### src/rtl/dthresh_colgen.sv
// Purpose: double-threshold classifier feeding a 3-row column window to the hysteresis stage.
// Latency: one cycle from an accepted streaming pixel to its registered column on enable.
// Backpressure: none; the source cannot be stalled, and a missing pixel while streaming raises err.
//
// Ports:
//   clk, reset         rising-edge clock, synchronous active-low reset (0 = reset)
//   pixel_in, in_valid raster-order gradient magnitude and its qualifier
//   low_th, high_th    weak/strong thresholds, captured on the first pixel of a frame
//   pixel_out0..2      codes of rows y-2, y-1, y at the current column (zero-extended)
//   enable             pixel_out0..2 carry a valid column this cycle
//   done               whole frame emitted; sticky until reset
//   err                input gap seen while streaming; sticky until reset
module dthresh_colgen #(
  parameter int IMG_WIDTH  = 960,
  parameter int IMG_HEIGHT = 720,
  parameter int MAG_BITS   = 8,
  parameter int BIT_LENGTH = 5
) (
  input  logic                  clk,
  input  logic                  reset,
  input  logic [MAG_BITS-1:0]   pixel_in,
  input  logic                  in_valid,
  input  logic [MAG_BITS-1:0]   low_th,
  input  logic [MAG_BITS-1:0]   high_th,
  output logic [BIT_LENGTH-1:0] pixel_out0,
  output logic [BIT_LENGTH-1:0] pixel_out1,
  output logic [BIT_LENGTH-1:0] pixel_out2,
  output logic                  enable,
  output logic                  done,
  output logic                  err
);

  localparam int COL_W = (IMG_WIDTH  > 1) ? $clog2(IMG_WIDTH)  : 1;
  localparam int ROW_W = (IMG_HEIGHT > 1) ? $clog2(IMG_HEIGHT) : 1;
  localparam logic [COL_W-1:0] COL_LAST = COL_W'(IMG_WIDTH - 1);
  localparam logic [ROW_W-1:0] ROW_LAST = ROW_W'(IMG_HEIGHT - 1);
  localparam logic [ROW_W-1:0] ROW_ONE  = ROW_W'(1);

  typedef enum logic [1:0] {S_IDLE, S_FILL, S_STREAM, S_DONE} state_t;

  state_t              state, state_nxt;
  logic [COL_W-1:0]    col;
  logic [ROW_W-1:0]    row;
  logic [MAG_BITS-1:0] low_q, high_q, low_eff, high_eff;
  logic [1:0]          line_a [IMG_WIDTH];  // row y-2
  logic [1:0]          line_b [IMG_WIDTH];  // row y-1
  logic [1:0]          code, rd_a, rd_b;
  logic                col_last;
  logic                accept, emit, gap, latch_th, clr_out, set_done;

  assign col_last = (col == COL_LAST);

  // State register.
  always_ff @(posedge clk) begin
    if (!reset) state <= S_IDLE;
    else        state <= state_nxt;
  end

  // Next-state logic.
  always_comb begin
    state_nxt = state;
    case (state)
      S_IDLE:   if (in_valid) state_nxt = S_FILL;
      S_FILL:   if (in_valid && col_last && row == ROW_ONE) state_nxt = S_STREAM;
      S_STREAM: if (in_valid && col_last && row == ROW_LAST) state_nxt = S_DONE;
      default:  state_nxt = S_DONE;
    endcase
  end

  // Per-state control decode.
  always_comb begin
    accept   = 1'b0;
    emit     = 1'b0;
    gap      = 1'b0;
    latch_th = 1'b0;
    clr_out  = 1'b0;
    set_done = 1'b0;
    case (state)
      S_IDLE: begin
        accept   = in_valid;
        latch_th = in_valid;
      end
      S_FILL:   accept = in_valid;
      S_STREAM: begin
        accept = in_valid;
        emit   = in_valid;
        gap    = !in_valid;
      end
      default: begin
        clr_out  = 1'b1;
        set_done = 1'b1;
      end
    endcase
  end

  // The first pixel of a frame is classified with the live thresholds, which
  // are captured on that same edge; every later pixel uses the captured pair.
  assign low_eff  = latch_th ? low_th  : low_q;
  assign high_eff = latch_th ? high_th : high_q;

  // Strong test first so low_th > high_th simply yields no weak codes.
  always_comb begin
    code = 2'd0;
    if (pixel_in >= high_eff)     code = 2'd2;
    else if (pixel_in >= low_eff) code = 2'd1;
  end

  assign rd_a = line_a[col];
  assign rd_b = line_b[col];

  // Line buffers: not reset, rows 0 and 1 are always written before use.
  // Reads above see the old contents, so the shift below is read-before-write.
  always_ff @(posedge clk) begin
    if (reset && accept) begin
      line_a[col] <= rd_b;
      line_b[col] <= code;
    end
  end

  // Counters, thresholds and registered outputs.
  always_ff @(posedge clk) begin
    if (!reset) begin
      col        <= '0;
      row        <= '0;
      low_q      <= '0;
      high_q     <= '0;
      pixel_out0 <= '0;
      pixel_out1 <= '0;
      pixel_out2 <= '0;
      enable     <= 1'b0;
      done       <= 1'b0;
      err        <= 1'b0;
    end else begin
      if (latch_th) begin
        low_q  <= low_th;
        high_q <= high_th;
      end
      if (accept) begin
        if (col_last) begin
          col <= '0;
          row <= row + ROW_ONE;
        end else begin
          col <= col + COL_W'(1);
        end
      end
      enable <= emit;
      if (emit) begin
        pixel_out0 <= BIT_LENGTH'(rd_a);
        pixel_out1 <= BIT_LENGTH'(rd_b);
        pixel_out2 <= BIT_LENGTH'(code);
      end else if (clr_out) begin
        pixel_out0 <= '0;
        pixel_out1 <= '0;
        pixel_out2 <= '0;
      end
      if (gap)      err  <= 1'b1;
      if (set_done) done <= 1'b1;
    end
  end

endmodule
### config.mk
export PLATFORM = ihp-sg13g2
export DESIGN_NAME = dthresh_colgen
export DESIGN_NICKNAME = d
export VERILOG_FILES = /design/src/rtl/dthresh_colgen.sv
export SDC_FILE = /design/constraint.sdc
export NUM_CORES = 2
export LEC_CHECK = 0
export CAP_MARGIN = 25
export CORE_MARGIN = 25
export CORE_UTILIZATION = 40
export CTS_CLUSTER_SIZE = 4
export DETAILED_ROUTE_END_ITERATION = 7
export DONT_BUFFER_PORTS = 1
export GPL_TIMING_DRIVEN = 0
export RECOVER_POWER = 100
export SLEW_MARGIN = 15
export SYNTH_ARGS = -nofsm -noshare
export SYNTH_HDL_FRONTEND = slang
export SYNTH_SLANG_ARGS = --single-unit
### constraint.sdc
create_clock -name clk -period 2.2 [get_ports clk]
set_input_delay 0.33 -clock clk [delete_from_list [all_inputs] [get_ports clk]]
set_output_delay 0.33 -clock clk [all_outputs]
set_load 0.01 [all_outputs]
Yosys cells after proc, flatten, opt, wreduce, memory -nomap -nowiden
Memories as Yosys holds them, arrays and structs flattened. A register that Yosys moved wholly into a read port is not among the register bits.
Cells that the tools add are included.
{"block": "totals", "reg_bits": 47, "ram_bits": 3840, "inputBits": 27, "output_inout_bits": 18, "elab_cells": 58, "n_memories": 2}
{"memory": "line_a", "depth": 960, "width": 2, "rd": 1, "rd_ports_with_merged_regs": 1, "write_ports": 1, "line_no": "45", "text": "logic [1:0] line_a [IMG_WIDTH];"}
{"memory": "line_b", "depth": 960, "width": 2, "rd": 1, "rd_ports_with_merged_regs": 1, "write_ports": 1, "line_no": "46", "text": "logic [1:0] line_b [IMG_WIDTH];"}
{"block": "op_classes", "n_addsub": 2, "magnitude_cmp": 2, "n_eq_ne": 9, "mux": 23, "reduce_logical": 9}
{"operator": "$mux W10", "n": 5}
{"operator": "$add A10 B1 Y10 const B", "n": 2}
{"operator": "$eq A10 B10 Y1 const B", "n": 2}
{"operator": "$ge A8 B8 Y1", "n": 2}
{"operator": "$mux W2", "n": 8}
{"operator": "$mux W8", "n": 2}
{"operator": "$eq A10 B1 Y1 const B", "n": 1}
{"operator": "$mux W1", "n": 7}
{"operator": "$ne A2 B2 Y1 const B", "n": 3}
{"operator": "$pmux W2 S3", "n": 1}
{"operator": "$logic_and A1 B1 Y1", "n": 4}
{"operator": "$reduce_and A3 Y1", "n": 1}
{"operator": "$reduce_or A3 Y1", "n": 1}
{"operator": "$eq A2 B1 Y1 const B", "n": 1}
{"operator": "$eq A2 B2 Y1 const B", "n": 1}
{"operator": "$logic_not A2 Y1", "n": 1}
{"operator": "$ne A2 B1 Y1 const B", "n": 1}
{"operator": "$reduce_and A2 Y1", "n": 1}
{"operator": "$logic_not A1 Y1", "n": 1}

Longest topological paths before layout
{"block": "logic_depth", "word_depth": 7, "mapped_depth": 18, "ltp_nobuf": 9}

Least setup slack after synthesis
No wires, ideal clock.
{"block": "synth_timing", "path_type": "input to register", "from": "input port in_valid", "to": "register pixel_out2[0]", "setup_ns": 0.117, "t_arrival_ns": 1.969, "t_required_ns": 2.083, "path_slack_ns": 0.114, "cell_stages": 17, "n_path_buf": 8, "cell_sequence": "buf_8 -> nor2b_2 -> buf_8 -> nand3_1 -> buf_2 -> and3_2 -> buf_8 -> nor4_1 -> nor4_2 -> a221oi_1 -> nor4_2 -> nor4_2 -> buf_8 -> buf_16 -> buf_16 -> buf_16 -> a21o_1"}
{"block": "synth_between", "elab_chain_cells": 6, "word_cells_on_any_way": 10, "cone_classes": "2 x order compare; 1 x eq/ne; 7 x mux"}
{"element": "start, declared", "line_no": "22", "text": "input logic in_valid,"}
{"element": "$mux W1", "line_no": "78", "text": "case (state)"}
{"element": "$mux W8"}
{"element": "$ge A8 B8 Y1", "line_no": "105", "text": "else if (pixel_in >= low_eff) code = 2'd1;"}
{"element": "$mux W1", "line_no": "105"}
{"element": "$mux W2", "line_no": "104", "text": "if (pixel_in >= high_eff) code = 2'd2;"}
{"element": "$mux W2", "line_no": "147", "text": "if (emit) begin"}
{"element": "end signal, assigned", "line_no": "150", "text": "pixel_out2 <= BIT_LENGTH'(code);"}
{"element": "end, declared", "line_no": "27", "text": "output logic [BIT_LENGTH-1:0] pixel_out2,"}
Several ways; a longest one is shown, not always the timed one.
A chain may end at the register's enable or synchronous reset.

==> run_results.csv <==
group,metric,value,unit
cells_and_area,nNetsFinal,22600,
cells_and_area,multi_input_area,129000,um2
yosys,synth_cell_types,41,
timing,worstMarginPinSlew,1.40,ns
cells_and_area,register_area,191000,um2
timing,worst_slack,-2.52,ns
floorplanning,num_io_pins,45,
cts,clk_pin_slew,0.02,ns
setup_path,path_buf_inv,9,
setup_path,worstPathCellList,"buf_2 > buf_8 > buf_1 > buf_4 > buf_2 > buf_2 > buf_2 > buf_2 > buf_4 > nand3_1 > nand3_1 > nand4_1 > and4_2 > a22oi_1 > o21ai_1",
setup_path,cp_data_arrival_time,5.18,ns
setup_path,critPathCaptureType,"flip-flop",
global_routing,grt_pass1_wl,1820000,um
floorplanning,start_util,0.401,
cells_and_area,fill_cells,43500,
yosys,ys_ff_latch,3897,
placed_design,buffer_ports.inserted,0,
power_and_ir_drop,fin_total_pwr,239,mW
timing,hold_violations,0,
route,drt_wl_total,1470000,um
setup_path,cp.required,2.66,ns
setup_path,slowest_delay,0.65,ns
setup_path,path_class,"reg2reg",
route,wl_per_cell,64.8,um
global_routing,grt_antenna_before_repair,96,
cts,htreeDepth,8,
yosys,synth.yosys.seq_area_share,0.546,
yosys,synth.largest_area_cell,"dfrbpq_1",
power_and_ir_drop,p_clk_frac,0.511,
placed_design,postPlaceCellArea,390000,um2
setup_path,crit_family,"buffers and inverters",
power_and_ir_drop,power_leakage,29900,nW
route,ant_nets,0,
floorplanning,dieArea,971000,um2
power_and_ir_drop,sw_frac_of_total,0.189,
power_and_ir_drop,peakVddDrop,20.8,mV
cells_and_area,area_growth,33.9,%
min_path,hold_path.class,"reg2reg",
placed_design,numPlacedInstances,20900,
route,drt_iter0_markers,22900,
global_routing,grt_start_max_net_pins,17,
floorplanning,core_region_area,873000,um2
route,vias_per_cell,7.23,
global_routing,grt_pass1_vias,146000,
placed_design,place.gp.congestion,0.596,
status,status,"finished with violations",
route,drc,0,
floorplanning,tap_cells,0,
yosys,syn_area,350000,um2
global_routing,overflow,0,
timing,setup_tns,-5440.84,ns
timing,fmax,212,MHz
setup_path,crit_path_start_kind,"flip-flop",
yosys,synth_top_area_share,0.546,
cells_and_area,final_cells,22700,
cts,cts_sinks,3897,
timing,skew,0.0314,ns
power_and_ir_drop,combPwrFrac,0.084,
yosys,synth_ff_type,"dfrbpq_1",
setup_path,cp_slowest_cell,"nand4_1",
yosys,yosys-top-cells-area,"dfrbpq_1 55%, mux4_1 11%, mux2_1 8.3%",
power_and_ir_drop,p_per_area,510,nW/um2
timing,finalSetupViolations,3860,
cts,root_buffer,"buf_16",
power_and_ir_drop,pwr-share-seq,0.405,
placed_design,hpwlAfterDp,1150000,um
placed_design,dp_slack,-7.22,ns
setup_path,cp_max_fo,8,
global_routing,grt_use_total,0.188,
cells_and_area,final_core_util,0.537,
timing,rsz0062_at_grt,"true",
timing,slew_violations,0,
floorplanning,die_h,985,um
timing,holdWs,0.277,ns
power_and_ir_drop,intPower,194,mW
cts,cts_buffer_depth,5,
floorplanning,dieWidth,985,um
status,violations,"max-fanout violations, negative setup slack",
power_and_ir_drop,p_sw,45.2,mW
cts,cts_buffers,1300,
timing,fin_crit,4.72,ns
route,dr_total_vias,164000,
cts,tritoncts,"built",
cts,clk_latency,0.60,ns
job,drv_cap,0,
setup_path,path_common_cell,"buf_2",
timing,slew_headroom,0.440,
yosys,netlist_instances,15800,
floorplanning,core.rowCount,247,
route,drt-pass1-iter-count,5,
cells_and_area,design_area,469000,um2
yosys,yosys_warnings,1,
yosys,synth_area_per_cell,22.1,um2
timing,drv_fanout,14,
timing,period_share,2.15,
cells_and_area,drive_gt1_frac,0.163,
routing by layer:
metal   GRT usage  vias to the layer above  routed length, um
Metal1          -                    69100                  -
Metal2      0.365                    79500             538000
Metal3      0.305                    13400             639000
Metal4     0.0667                     2147             232000
Metal5     0.0225                        -              64400
kinds of logic (layout without fill, tap and decap cells):
| group | Yosys count | count (layout) | synth area share |
|---|---|---|---|
| and+or+nand+nor | 4286 | 4286 | 0.0927 |
| DFF | 3897 | 3897 | 0.546 |
| AOI/OAI and AO/OA | 2905 | 2905 | 0.0828 |
| muxes | 2580 | 2580 | 0.190 |
| buffers and inverters | 2158 | 5027 | 0.0883 |
| xor gates and xnor gates | 16 | 16 | 0.000664 |
| other | 2 | 3996 | 0.0000415 |
synth_stat cells, types with 4 or more instances:
master	instances
a21oi_2	356
buf_1	946
nor2_1	1522
a221oi_1	77
a21o_1	11
nand3b_1	8
buf_4	183
nand2_1	2231
xnor2_1	8
buf_2	381
xor2_1	8
and2_1	64
mux2_1	1594
o21ai_1	1701
and4_1	6
buf_8	466
nor4_2	5
inv_1	28
and3_1	12
buf_16	149
a21oi_1	643
mux4_1	986
or4_1	4
or2_1	25
dfrbpq_1	3897
nor2b_1	36
nand4_1	32
nor4_1	37
nand3_1	88
nor3_1	70
nand2b_1	137
a22oi_1	117
inv_2	5
layout by cell type, fill, tap and decap left out, types with 8 or more instances in the layout:
cell	Yosys	layout
tiehi	1	3897
dfrbpq_1	3897	3896
nand2_1	2231	2214
buf_16	149	1845
buf_1	946	1742
o21ai_1	1701	1701
mux2_1	1594	1589
nor2_1	1522	1511
mux4_1	986	986
buf_8	466	655
a21oi_1	643	597
buf_2	381	479
a21oi_2	356	402
buf_4	183	247
nand2b_1	137	136
a22oi_1	117	117
antennanp	0	90
nand3_1	88	88
a221oi_1	77	77
nor3_1	70	67
and2_1	64	64
nor2b_1	36	36
nand4_1	32	32
nor4_1	37	30
inv_1	28	29
or2_1	25	25
dlygate4sd3_1	0	24
nand2_2	0	17
nor4_2	5	12
nor2_2	1	12
and3_1	12	11
a21o_1	11	10
tielo	1	9
nand3b_1	8	8
xnor2_1	8	8
xor2_1	8	8
state kept, by name, summed over array words and instances, names as in the netlist, named ones only:
name	cells
low_q	8
pixel_out1	2
state	2
line_b	1920
line_a	1920
enable	1
pixel_out2	2
row	10
done	1
pixel_out0	2
col	10
high_q	8
err	1
worst min-delay path: stages, from the launching register on:
cell and delay (ns):
dfrbpq_1 0.17, nand2_1 0.03, o21ai_1 0.04
final timing paths:
kind,start,endpoint,slack [ns],cells past startpoint
worst max-delay path,flip-flop,pixel_out0[1],-2.52,15
worst min-delay path,line_a[554][1],line_a[554][1],0.28,2
worst max register to register,flip-flop,pixel_out0[1],-2.52,15
worst min register to register,line_a[554][1],line_a[554][1],0.28,2
what timing repair did:
item,4_1_cts,5_1_grt
hold buffers,24,0
gates resized for setup,1123,327
pin swaps,78,60
setup buffers,273,118
cloned,0,0
endpoints found under the hold margin,25,0
endpoints found under the setup margin,3852,3857
area by class of cell:
class | count | area share
sequential | 3897 | 0.407
multi-input combinational | 9787 | 0.274
clock buffer | 1349 | 0.131
buffer | 2118 | 0.0737
tie | 3906 | 0.0605
timing repair buffer | 1525 | 0.0520
antenna | 90 | 0.00105
inverter | 33 | 0.000410
clock inverter | 2 | 0.0000271
power by group through the flow:
| stage | combinational (mW) | clock [mW] | sequential, mW |
|---|---|---|---|
| 2_1_floorplan | 9.03 | 0 | 97.3 |
| 3_3_place_gp | 14.9 | 0 | 97.3 |
| 3_5_place_dp | 16.9 | 0 | 97.3 |
| 4_1_cts | 18.4 | 121 | 96.7 |
| 5_1_grt | 20.1 | 124 | 96.7 |
| 6_report | 20.0 | 122 | 96.7 |
(Power assumes the default switching activity.)
